--- config.mk ---
export PLATFORM = asap7
export DESIGN_NAME = nx1_cgarb
export DESIGN_NICKNAME = d
export VERILOG_FILES = /design/src/rtl/nx1_cgarb_pkg.sv /design/src/rtl/nx1_cgarb.sv
export SDC_FILE = /design/constraint.sdc
export NUM_CORES = 1
export LEC_CHECK = 0
export BUFFER_PORTS_ARGS = -buffer_cell BUFx3_ASAP7_75t_R
export CAP_MARGIN = 25
export CORE_MARGIN = 1.5
export CORE_UTILIZATION = 45
export CORNER = WC
export DETAILED_ROUTE_END_ITERATION = 16
export GPL_TIMING_DRIVEN = 0
export PLACE_DENSITY_LB_ADDON = 0.15
export SYNTH_ARGS = -nofsm -noshare
export SYNTH_HDL_FRONTEND = slang
export SYNTH_SLANG_ARGS = --single-unit
--- constraint.sdc ---
# times in ps, capacitances in fF
create_clock -name CLK -period 450 [get_ports CLK]
set_input_delay 67.5 -clock CLK [delete_from_list [all_inputs] [get_ports CLK]]
set_output_delay 67.5 -clock CLK [all_outputs]
set_load 2 [all_outputs]
--- src/rtl/nx1_cgarb_pkg.sv ---
// Shared encodings for the character-generator ROM arbiter: owner tags,
// CPU read FSM states and the CG address width.
package nx1_cgarb_pkg;

    localparam int unsigned CG_AW = 11;

    typedef enum logic [1:0] {
        OWN_NONE = 2'd0,
        OWN_VID  = 2'd1,
        OWN_CPU  = 2'd2
    } owner_t;

    typedef enum logic [1:0] {
        ST_IDLE  = 2'd0,
        ST_ISSUE = 2'd1,
        ST_DONE  = 2'd2
    } cpu_state_t;

endpackage

--- src/rtl/nx1_cgarb.sv ---
// CG ROM port arbiter: video font fetches take strict priority, CPU reads
// are served in video-free cycles through a 4-phase req/ack handshake.
//
// state    | meaning
// ---------+-----------------------------------------------------------
// ST_IDLE  | no CPU read outstanding; may be granted when video is idle
// ST_ISSUE | CPU read in the ROM pipeline, waiting for its capture edge
// ST_DONE  | CPU_DATA valid, CPU_ACK high until CPU_REQ falls
module nx1_cgarb
    import nx1_cgarb_pkg::*;
#(
    parameter int unsigned def_MAXWAIT = 63
) (
    input  logic             CLK,
    input  logic             RST,
    input  logic             VID_REQ,
    input  logic [CG_AW-1:0] VID_ADDR,
    output logic             VID_VALID,
    output logic [7:0]       VID_DATA,
    input  logic             CPU_REQ,
    input  logic [CG_AW-1:0] CPU_ADDR,
    output logic             CPU_ACK,
    output logic [7:0]       CPU_DATA,
    output logic [CG_AW-1:0] ROM_ADDR,
    input  logic [7:0]       ROM_DATA,
    output logic             STARVE
);

    localparam logic [7:0] MAXWAIT = 8'(def_MAXWAIT);

    cpu_state_t       state_q, state_d;
    owner_t           tag1_q, tag1_d;
    owner_t           tag2_q;
    logic [CG_AW-1:0] rom_addr_q, rom_addr_d;
    logic [7:0]       wait_q, wait_d;
    logic             starve_q, starve_d;
    logic             cancel_q, cancel_d;
    logic             vid_valid_q, vid_valid_d;
    logic [7:0]       vid_data_q, vid_data_d;
    logic [7:0]       cpu_data_q, cpu_data_d;
    logic             cpu_grant;

    // Grant and ROM address issue
    always_comb begin
        cpu_grant  = 1'b0;
        rom_addr_d = rom_addr_q;
        tag1_d     = OWN_NONE;
        if (VID_REQ) begin
            rom_addr_d = VID_ADDR;
            tag1_d     = OWN_VID;
        end else if (CPU_REQ && (state_q == ST_IDLE)) begin
            cpu_grant  = 1'b1;
            rom_addr_d = CPU_ADDR;
            tag1_d     = OWN_CPU;
        end
    end

    // Video capture: tag reaches stage 2 exactly when the ROM byte is ready
    always_comb begin
        vid_valid_d = 1'b0;
        vid_data_d  = vid_data_q;
        if (tag2_q == OWN_VID) begin
            vid_valid_d = 1'b1;
            vid_data_d  = ROM_DATA;
        end
    end

    // CPU read FSM; cancel_q remembers a CPU_REQ drop anywhere in ISSUE
    always_comb begin
        state_d    = state_q;
        cancel_d   = cancel_q;
        cpu_data_d = cpu_data_q;
        case (state_q)
            ST_IDLE: begin
                if (cpu_grant) begin
                    state_d  = ST_ISSUE;
                    cancel_d = 1'b0;
                end
            end
            ST_ISSUE: begin
                if (!CPU_REQ) begin
                    cancel_d = 1'b1;
                end
                if (tag2_q == OWN_CPU) begin
                    if (cancel_q || !CPU_REQ) begin
                        state_d = ST_IDLE;
                    end else begin
                        state_d    = ST_DONE;
                        cpu_data_d = ROM_DATA;
                    end
                end
            end
            ST_DONE: begin
                if (!CPU_REQ) begin
                    state_d = ST_IDLE;
                end
            end
            default: state_d = ST_IDLE;
        endcase
    end

    // Starvation watch: counts only cycles the CPU is blocked by video
    always_comb begin
        wait_d = wait_q;
        if (cpu_grant || !CPU_REQ) begin
            wait_d = 8'd0;
        end else if ((state_q == ST_IDLE) && VID_REQ && (wait_q != MAXWAIT)) begin
            wait_d = wait_q + 8'd1;
        end
        starve_d = starve_q | (wait_d == MAXWAIT);
    end

    always_ff @(posedge CLK) begin
        if (RST) begin
            state_q     <= ST_IDLE;
            tag1_q      <= OWN_NONE;
            tag2_q      <= OWN_NONE;
            rom_addr_q  <= '0;
            wait_q      <= 8'd0;
            starve_q    <= 1'b0;
            cancel_q    <= 1'b0;
            vid_valid_q <= 1'b0;
            vid_data_q  <= 8'd0;
            cpu_data_q  <= 8'd0;
        end else begin
            state_q     <= state_d;
            tag1_q      <= tag1_d;
            tag2_q      <= tag1_q;
            rom_addr_q  <= rom_addr_d;
            wait_q      <= wait_d;
            starve_q    <= starve_d;
            cancel_q    <= cancel_d;
            vid_valid_q <= vid_valid_d;
            vid_data_q  <= vid_data_d;
            cpu_data_q  <= cpu_data_d;
        end
    end

    assign VID_VALID = vid_valid_q;
    assign VID_DATA  = vid_data_q;
    assign CPU_ACK   = (state_q == ST_DONE);
    assign CPU_DATA  = cpu_data_q;
    assign ROM_ADDR  = rom_addr_q;
    assign STARVE    = starve_q;

endmodule

==> results of run 1 <==
synthesized netlist by cell type:
library cell,number,area share
BUFx3,1,0.0027
OA31x2,1,0.0067
INVx3,1,0.0022
BUFx12f,1,0.0081
INVx1,39,0.052
AND4x1,1,0.0031
OR3x1,13,0.035
AO21x1,21,0.056
NAND3x1,1,0.0049
AOI21x1,1,0.0036
OA211x2,31,0.11
OA21x2,3,0.0094
BUFx6f,10,0.045
OR4x1,2,0.0063
AO32x1,1,0.0036
NOR2x1,5,0.013
NAND2x1,15,0.040
DFFHQNx1,44,0.39
OR2x2,1,0.0027
BUFx2,34,0.076
XOR2x2,1,0.0049
XNOR2x2,2,0.0099
OAI21x1,3,0.011
OR5x1,3,0.011
AND3x1,10,0.027
AND2x2,22,0.059
power breakdown:
group | leakage (nW) | switching (W) | internal (W)
registers | 117 | 0.00000175 | 0.0000965
logic | 485 | 0.0000181 | 0.0000270
clock network | 11.0 | 0.0000291 | 0.0000187
cells by family (layout without fill, tap and decap cells):
kind of cell | after synthesis | after routing | synth area share
AO/OA/AOI/OAI | 61 | 61 | 0.202
flip-flops | 44 | 44 | 0.394
buffers and inverters | 86 | 167 | 0.186
AND/OR/NAND/NOR | 73 | 73 | 0.203
XOR/XNOR | 3 | 3 | 0.0148
sequential cells by signal (all words and copies together) (netlist names):
name and flops:
tag1_q 2, tag2_q 2, VID_DATA 8, CPU_DATA 8
ROM_ADDR 11, state_q 2, cancel_q 1, STARVE 1
wait_q 8, VID_VALID 1
metal layers:
layer  wire (microns)  global-route usage  share of wire  vias to the layer above
M7                  0                   0              0                        -
M1                  -                   -              -                     1008
M4                 56              0.0253          0.092                       35
M5                 40              0.0245          0.066                        0
M6                  0                   0              0                        0
M3                265               0.109           0.44                      109
M2                245               0.117           0.40                     1165
worst register-to-register path, stage by stage (launching register included):
cell,delay (ps)
DFFHQNx1,91
BUFx6f,31
BUFx2,38
AND3x1,42
OA31x2,54
XNOR2x2,43
AND4x1,46
AO32x1,37
BUFx2,27
metrics by stage:
step	cells	total power [W]
floorplan	267	0.000133
global route	410	0.000198
global placement	391	0.000147
CTS	401	0.000193
detailed placement	391	0.000148
finish	410	0.000192
worst paths after layout:
check	from	to	slack [ps]	depth (start not counted)
hold reg to reg	tag1_q[1]	tag2_q[1]	61	1
setup / recovery	state_q[0]	STARVE	22	8
setup reg to reg	state_q[0]	STARVE	22	8
hold / removal	RST	tag2_q[1]	13	3
repair_timing:
action	in CTS	in global routing
setup buffers	1	9
pin swaps	0	2
gates resized for setup	0	1
hold buffers	1	0
setup endpoints to repair	1	3
endpoints found under the hold margin	2	0
final cells by class:
type / count / area [sq um] / area share
clock buffer: 7 / 0.642 / 0.0155
sequential: 44 / 12.8 / 0.310
inverter: 40 / 1.78 / 0.0430
tap: 62 / 1.81 / 0.0437
timing repair buffer: 73 / 6.25 / 0.151
multi-input combinational: 137 / 13.6 / 0.330
clock inverter: 1 / 0.0729 / 0.00176
buffer: 46 / 4.34 / 0.105
==> flow_metrics.env, run 1 <==
export IMPL_outcome="finished clean"
export IMPL_cp_top_family="buffers and inverters"
export IMPL_nFillCells=373
export IMPL_initial_core_util=0.458
export IMPL_worst_hold_path_type="in -> reg"
export IMPL_crit_path_cell_trace="BUFx6f > BUFx2 > AND3x1 > OA31x2 > XNOR2x2 > AND4x1 > AO32x1 > BUFx2"
export IMPL_synthCells=267
export IMPL_detail_route_antenna_nets=0
export IMPL_clk_latency_ps=82
export IMPL_vias_per_cell=5.65
export IMPL_layout_common_cells="64 x BUFx3, 49 x BUFx2, 44 x DFFHQNx1"
export IMPL_totalWireLength_microns=607
export IMPL_crit_path_end_kind="flip-flop"
export IMPL_fin_nets=381
export IMPL_grt_pass1_wl_microns=998
export IMPL_design_area_sq_um=41.4
export IMPL_cp_max_fo=5
export IMPL_cts_tree="done"
export IMPL_root_buffer="BUFx2"
export IMPL_clock_path_buffers=2
export IMPL_gp_congestion=0.509
export IMPL_clock_sinks=44
export IMPL_hold_slack_ps=13.1
export IMPL_hold_viol=0
export IMPL_firstDrtPassIters=4
export IMPL_synth_area_per_cell_sq_um=0.122
export IMPL_synth_seq_cells=44
export IMPL_setup_viol=0
export IMPL_finClkSkew_ps=9.28
export IMPL_route_detailed_drc=0
export IMPL_htree_levels=2
export IMPL_ir_drop_uv=1290
export IMPL_critPathBufInv=3
export IMPL_synth_warning_count=1
export IMPL_io_buffers=62
export IMPL_fin_ws_ps=22.1
export IMPL_grt_pass1_vias=2275
export IMPL_wl_per_cell_microns=1.48
export IMPL_timing_fmax_mhz=2340
export IMPL_numCtsBuffers=5
export IMPL_core_rowCount=31
export IMPL_yosysSeqAreaShare=0.394
export IMPL_post_dp_hpwl_microns=472
export IMPL_crit_path_start_kind="flip-flop"
export IMPL_drive_above_1_share=0.543
export IMPL_required_ps=512
export IMPL_cp_slowest_cell="DFFHQNx1"
export IMPL_synthDistinctLibCells=26
export IMPL_leakagePower_nw=613
export IMPL_powerDensity_mw_per_mm2=4640
export IMPL_slew_viol_final=0
export IMPL_area_growth_pct=27.2
export IMPL_critical_path_arrival_ps=490
export IMPL_crit_type="reg -> reg"
export IMPL_dieArea_sq_um=132
export IMPL_crit_top_cell="BUFx2"
export IMPL_finalCritPeriodShare=0.951
export IMPL_critPathMaxStageDelay_ps=91
export IMPL_setup_tns_ps=0
export IMPL_synth_nets=301
export IMPL_drv_cap=0
export IMPL_place_worst_setup_slack_ps=9.10
export IMPL_grt_usage=0.0562
export IMPL_rsz0062_at_grt="no"
export IMPL_pin_count=64
export IMPL_grt_max_degree=14
export IMPL_slew_headroom=0.710
export IMPL_timing_final_crit_period_ps=428
export IMPL_synth_area_sq_um=32.5
export IMPL_fp_dieW_microns=11.5
export IMPL_mostFrequentLayoutCell="BUFx3"
export IMPL_num_vias=2317
export IMPL_grt_overflow_total=0
export IMPL_dpl_instance_area_sq_um=39.8
export IMPL_coreArea_sq_um=71.0
export IMPL_drtIter0Drc=29
export IMPL_clkTransAtPathRegs_ps=63
export IMPL_die_height_microns=11.5
export IMPL_n_antenna_cell=0
export IMPL_fin_util=0.583
export IMPL_worstMarginPinSlew_ps=92.7
Power figures use the tool's default switching activity.
==> run 2, diff against run 1 <==
--- a/config.mk
+++ b/config.mk
@@ -13,6 +13,8 @@
 export DETAILED_ROUTE_END_ITERATION = 16
 export GPL_TIMING_DRIVEN = 0
 export PLACE_DENSITY_LB_ADDON = 0.15
+export SETUP_SLACK_MARGIN = 30.0
+export SLEW_MARGIN = 20
 export SYNTH_ARGS = -nofsm -noshare
 export SYNTH_HDL_FRONTEND = slang
 export SYNTH_SLANG_ARGS = --single-unit
==> run 2 against run 1 <==
  * Sequential share of layout area fell by 0.36 points
  * Die area did not move
  * Critical path depth did not move
  * Combinational power rose by 2%
  * Power fell by 1.8%
  * First-iteration DRC count rose by 120%
  * Fmax rose by 2.9%
  * Flip-flop and latch count did not move
  * Utilization rose by 0.68 points
  * Sequential power barely moved
  * Hold slack improved by 3.0 ps
  * Clock power fell by 9.4%
  * Largest power group unchanged
==> flow_metrics.env, run 2 (synthesis gave the netlist of run 1 again) <==
export IMPL_crit_path_end_kind="flip-flop"
export IMPL_ir_drop_uv=1220
export IMPL_fin_nets=388
export IMPL_post_dp_hpwl_microns=478
export IMPL_route_detailed_drc=0
export IMPL_layout_common_cells="65 x BUFx3, 52 x BUFx2, 44 x DFFHQNx1"
export IMPL_core_rowCount=31
export IMPL_grt_overflow_total=0
export IMPL_clock_path_buffers=2
export IMPL_required_ps=532
export IMPL_firstDrtPassIters=2
export IMPL_worstRegToRegCells=8
export IMPL_worstMarginPinSlew_ps=92.5
export IMPL_coreArea_sq_um=71.0
export IMPL_drive_above_1_share=0.551
export IMPL_fin_cells=416
export IMPL_clk_latency_ps=82
export IMPL_drtIter0Drc=64
export IMPL_worst_hold_path_type="in -> reg"
export IMPL_wl_per_cell_microns=1.55
export IMPL_timing_final_crit_period_ps=416
export IMPL_grt_max_degree=13
export IMPL_rsz0062_at_grt="yes"
export IMPL_crit_path_start_kind="flip-flop"
export IMPL_vias_per_cell=5.77
export IMPL_die_height_microns=11.5
export IMPL_crit_end="CPU_DATA[1]"
export IMPL_totalWireLength_microns=645
export IMPL_cp_max_fo=9
export IMPL_cp_startpoint="state_q[1]"
export IMPL_setup_tns_ps=0
export IMPL_place_worst_setup_slack_ps=10.7
export IMPL_fp_dieW_microns=11.5
export IMPL_dieArea_sq_um=132
export IMPL_grt_pass1_wl_microns=1060
export IMPL_clock_sinks=44
export IMPL_pin_count=64
export IMPL_hold_viol=0
export IMPL_outcome="finished clean"
export IMPL_num_vias=2399
export IMPL_powerDensity_mw_per_mm2=4500
export IMPL_timing_fmax_mhz=2400
export IMPL_detail_route_antenna_nets=0
export IMPL_cts_tree="done"
export IMPL_drv_cap=0
export IMPL_critical_path_arrival_ps=498
export IMPL_setup_viol=0
export IMPL_numCtsBuffers=5
export IMPL_crit_type="reg -> reg"
export IMPL_fin_util=0.590
export IMPL_dp_cells=391
export IMPL_rr_startpoint="state_q[1]"
export IMPL_reg2reg_slack_ps=34
export IMPL_grt_pass1_vias=2424
export IMPL_clkTransAtPathRegs_ps=62
export IMPL_mostFrequentLayoutCell="BUFx3"
export IMPL_initial_core_util=0.458
export IMPL_fin_ws_ps=34.0
export IMPL_r2r_end="CPU_DATA[1]"
export IMPL_n_antenna_cell=0
export IMPL_htree_levels=2
export IMPL_io_buffers=62
export IMPL_finalCritPeriodShare=0.924
export IMPL_nFillCells=434
export IMPL_grt_usage=0.0597
export IMPL_gp_congestion=0.509
export IMPL_leakagePower_nw=624
export IMPL_root_buffer="BUFx2"
export IMPL_slew_viol_final=0
export IMPL_largest_reg_flops=11
export IMPL_area_growth_pct=28.6
export IMPL_finClkSkew_ps=9.47
export IMPL_multiInputGateArea_sq_um=13.6
export IMPL_seq_area_sq_um=12.8
export IMPL_slew_headroom=0.711
run 2: power by group:
part / internal (W) / leakage, nW / total, W / switching, W
Combinational: 0.0000277 / 499 / 0.0000468 / 0.0000186
Sequential: 0.0000965 / 117 / 0.0000984 / 0.00000173
Clock: 0.0000152 / 8.49 / 0.0000433 / 0.0000280
run 2: metrics by stage:
stage / hold WS, ps / area, sq um / total power (W)
after global placement: 71.3 / 39.8 / 0.000147
final: 16.1 / 41.8 / 0.000188
after detailed placement: 71.6 / 39.8 / 0.000148
after CTS: 14.2 / 41.5 / 0.000189
after global routing: 11.1 / 41.8 / 0.000194
after floorplan: 60.3 / 32.5 / 0.000133
run 2: what timing repair did:
action | 4_1_cts | 5_1_grt
setup buffers | 12 | 4
hold buffers | 1 | 0
endpoints found under the setup margin | 3 | 6
pin swaps | 5 | 4
gates cloned | 1 | 0
resized for setup | 2 | 3
endpoints found under the hold margin | 2 | 0
run 2: worst min-delay path by stage:
stage / slack, ps / start / depth (start not counted) / to
final: 16 / RST / 3 / tag2_q[1]
after global routing: 11 / RST / 3 / tag2_q[1]
after CTS: 14 / RST / 3 / tag2_q[1]
after detailed placement: 72 / tag1_q[1] / 1 / tag2_q[1]
after global placement: 71 / tag1_q[1] / 1 / tag2_q[1]
after floorplan: 60 / RST / 1 / tag2_q[0]
run 2: critical path: stages, from the launching register on:
cell and delay [ps]:
DFFHQNx1 91, BUFx6f 29, BUFx4f 33, INVx1 19
OR5x1 75, BUFx6f 39, BUFx4 48, OA211x2 52
BUFx6f 27
run 2: per-layer routing:
metal / vias to the layer above / GRT usage / wire [microns]
M7: - / 0 / 0
M6: 0 / 0 / 0
M5: 0 / 0.0242 / 39
M4: 37 / 0.0262 / 53
M3: 108 / 0.117 / 294
M2: 1233 / 0.125 / 258
M1: 1021 / - / -
run 2: cell type report:
| type | instances | share of cell area |
|---|---|---|
| inverter | 40 | 0.0425 |
| sequential | 44 | 0.307 |
| timing repair buffer | 80 | 0.163 |
| clock buffer | 7 | 0.0143 |
| multi-input combinational | 137 | 0.326 |
| buffer | 46 | 0.104 |
| tap | 62 | 0.0432 |
==> run 3, diff against run 2 <==
--- a/config.mk
+++ b/config.mk
@@ -7,7 +7,6 @@
 export LEC_CHECK = 0
 export BUFFER_PORTS_ARGS = -buffer_cell BUFx3_ASAP7_75t_R
 export CAP_MARGIN = 25
-export CORE_MARGIN = 1.5
 export CORE_UTILIZATION = 45
 export CORNER = WC
 export DETAILED_ROUTE_END_ITERATION = 16
==> run 3 against run 2 <==
  * Die area shrank 17%
  * Hold slack lost 6.1 ps
  * Critical path depth shrank 1
  * Register-to-register slack is essentially flat
  * Final area grew 0.52%
  * Cell count grew 0.24%
  * Combinational power grew 1%
  * Utilization grew 0.69 points
  * Via count grew 0.67%
==> flow_metrics.env, run 3 (synthesis gave the netlist of run 1 again) <==
export IMPL_grt_usage=0.0678
export IMPL_outcome="finished clean"
export IMPL_htree_levels=2
export IMPL_cts_tree="done"
export IMPL_slew_headroom=0.715
export IMPL_clk_latency_ps=84
export IMPL_reg2reg_slack_ps=33
export IMPL_nFillCells=426
export IMPL_die_height_microns=10.5
export IMPL_post_dp_hpwl_microns=441
export IMPL_fin_ws_ps=32.8
export IMPL_grt_max_degree=15
export IMPL_finalCritPeriodShare=0.927
export IMPL_finClkSkew_ps=9.56
export IMPL_cp_startpoint="wait_q[4]"
export IMPL_required_ps=515
export IMPL_io_buffers=62
export IMPL_fp_dieW_microns=10.5
export IMPL_mostFrequentLayoutCell="BUFx3"
export IMPL_cp_max_fo=4
export IMPL_cp_top_family="simple AND/OR/NAND/NOR gates"
export IMPL_dieArea_sq_um=110
export IMPL_r2r_end="STARVE"
export IMPL_critPathMaxStageDelay_ps=97
export IMPL_total_power_w=0.000188
export IMPL_grt_pass1_vias=2393
export IMPL_num_vias=2415
export IMPL_rr_startpoint="wait_q[4]"
export IMPL_core_rowCount=31
export IMPL_dp_cells=391
export IMPL_slew_viol_final=0
export IMPL_holdPathStages=3
export IMPL_fin_nets=388
export IMPL_coreArea_sq_um=70.5
export IMPL_totalWireLength_microns=586
export IMPL_clkTransAtPathRegs_ps=68
export IMPL_crit_path_cell_trace="OR5x1 > BUFx3 > OR3x1 > NAND2x1 > AND3x1 > AO32x1 > BUFx3"
export IMPL_powerDensity_mw_per_mm2=4460
export IMPL_route_detailed_drc=0
export IMPL_crit_type="reg -> reg"
export IMPL_n_antenna_cell=0
export IMPL_worstRegToRegCells=7
export IMPL_grt_pass1_wl_microns=982
export IMPL_clock_sinks=44
export IMPL_gp_congestion=0.508
export IMPL_leakagePower_nw=632
export IMPL_crit_end="STARVE"
export IMPL_drtIter0Drc=51
export IMPL_detail_route_antenna_nets=0
export IMPL_crit_path_end_kind="flip-flop"
export IMPL_setup_viol=0
export IMPL_layout_common_cells="66 x BUFx3, 50 x BUFx2, 44 x DFFHQNx1"
export IMPL_cp_slowest_cell="DFFHQNx1"
export IMPL_worst_hold_path_type="in -> reg"
export IMPL_rsz0062_at_grt="yes"
export IMPL_clock_path_buffers=2
export IMPL_wl_per_cell_microns=1.41
export IMPL_grt_overflow_total=0
export IMPL_crit_top_cell="BUFx3"
export IMPL_area_growth_pct=29.3
export IMPL_initial_core_util=0.461
export IMPL_timing_fmax_mhz=2400
export IMPL_drv_cap=0
export IMPL_critPathBufInv=2
export IMPL_path_depth=7
export IMPL_firstDrtPassIters=2
export IMPL_drive_above_1_share=0.558
export IMPL_numCtsBuffers=5
export IMPL_timing_final_crit_period_ps=417
export IMPL_fin_cells=417
export IMPL_hold_viol=0
export IMPL_setup_tns_ps=0
export IMPL_vias_per_cell=5.79
export IMPL_place_worst_setup_slack_ps=12.1
export IMPL_worstMarginPinSlew_ps=91.1
export IMPL_crit_path_start_kind="flip-flop"
export IMPL_critical_path_arrival_ps=482
export IMPL_root_buffer="BUFx2"
export IMPL_ir_drop_uv=1220
export IMPL_pin_count=64
export IMPL_largest_reg_flops=11
==> run 3: cell count changes in the layout (fill, tap and decap cells not counted) <==
cell	before	now
BUFx4f	3	0
INVx3	1	4
BUFx2	52	50
BUFx6f	11	13
NAND2x1	15	13
NAND2x2	0	2
BUFx3	65	66
==> run 3: power by group <==
part | switching, W | internal (W)
sequential | 0.00000190 | 0.0000966
combinational | 0.0000185 | 0.0000283
clock | 0.0000303 | 0.0000114
total | 0.0000507 | 0.000136
==> run 3: area by class of cell <==
class,count,area (sq um),area share
buffer,46,4.36,0.104
clock buffer,5,0.365,0.00867
clock inverter,3,0.219,0.00520
inverter,40,1.78,0.0423
multi-input combinational,137,13.7,0.327
sequential,44,12.8,0.305
tap,62,1.81,0.0430
timing repair buffer,80,6.95,0.165
==> run 3: repair_timing <==
action,in CTS,in global routing
cloned,1,0
setup buffers,13,3
setup endpoints to repair,4,9
resized for setup,5,1
pin swaps,6,7
endpoints found under the hold margin,2,0
hold buffers,1,0
==> run 3: worst min path at each step <==
stage                   start        end  slack, ps
finish                    RST  tag2_q[1]         10
global route              RST  tag2_q[1]          3
CTS                       RST  tag2_q[1]          7
detailed placement  tag1_q[1]  tag2_q[1]         73
global placement    tag1_q[1]  tag2_q[1]         71
floorplan                 RST  tag2_q[0]         60
==> run 3: stage by stage <==
| step | instance area (sq um) | hold WS, ps | utilization |
|---|---|---|---|
| finish | 42.1 | 9.97 | 0.597 |
| global placement | 39.8 | 71.2 | 0.564 |
| CTS | 41.8 | 6.99 | 0.593 |
| global route | 42.1 | 2.61 | 0.597 |
| floorplan | 32.5 | 60.3 | - |
| detailed placement | 39.8 | 72.9 | 0.564 |
==> run 3: per-layer routing <==
metal | track usage | vias up | wire (microns) | part of all wire
M5 | 0.0279 | 0 | 35 | 0.060
M3 | 0.134 | 115 | 267 | 0.46
M2 | 0.141 | 1238 | 236 | 0.40
M4 | 0.0290 | 40 | 47 | 0.080
M1 | - | 1022 | - | -
M6 | 0 | 0 | 0 | 0
M7 | 0 | - | 0 | 0
==> run 3: worst min-delay path: stages <==
cell and delay [ps]:
BUFx2 19, BUFx3 26, NOR2x1 14
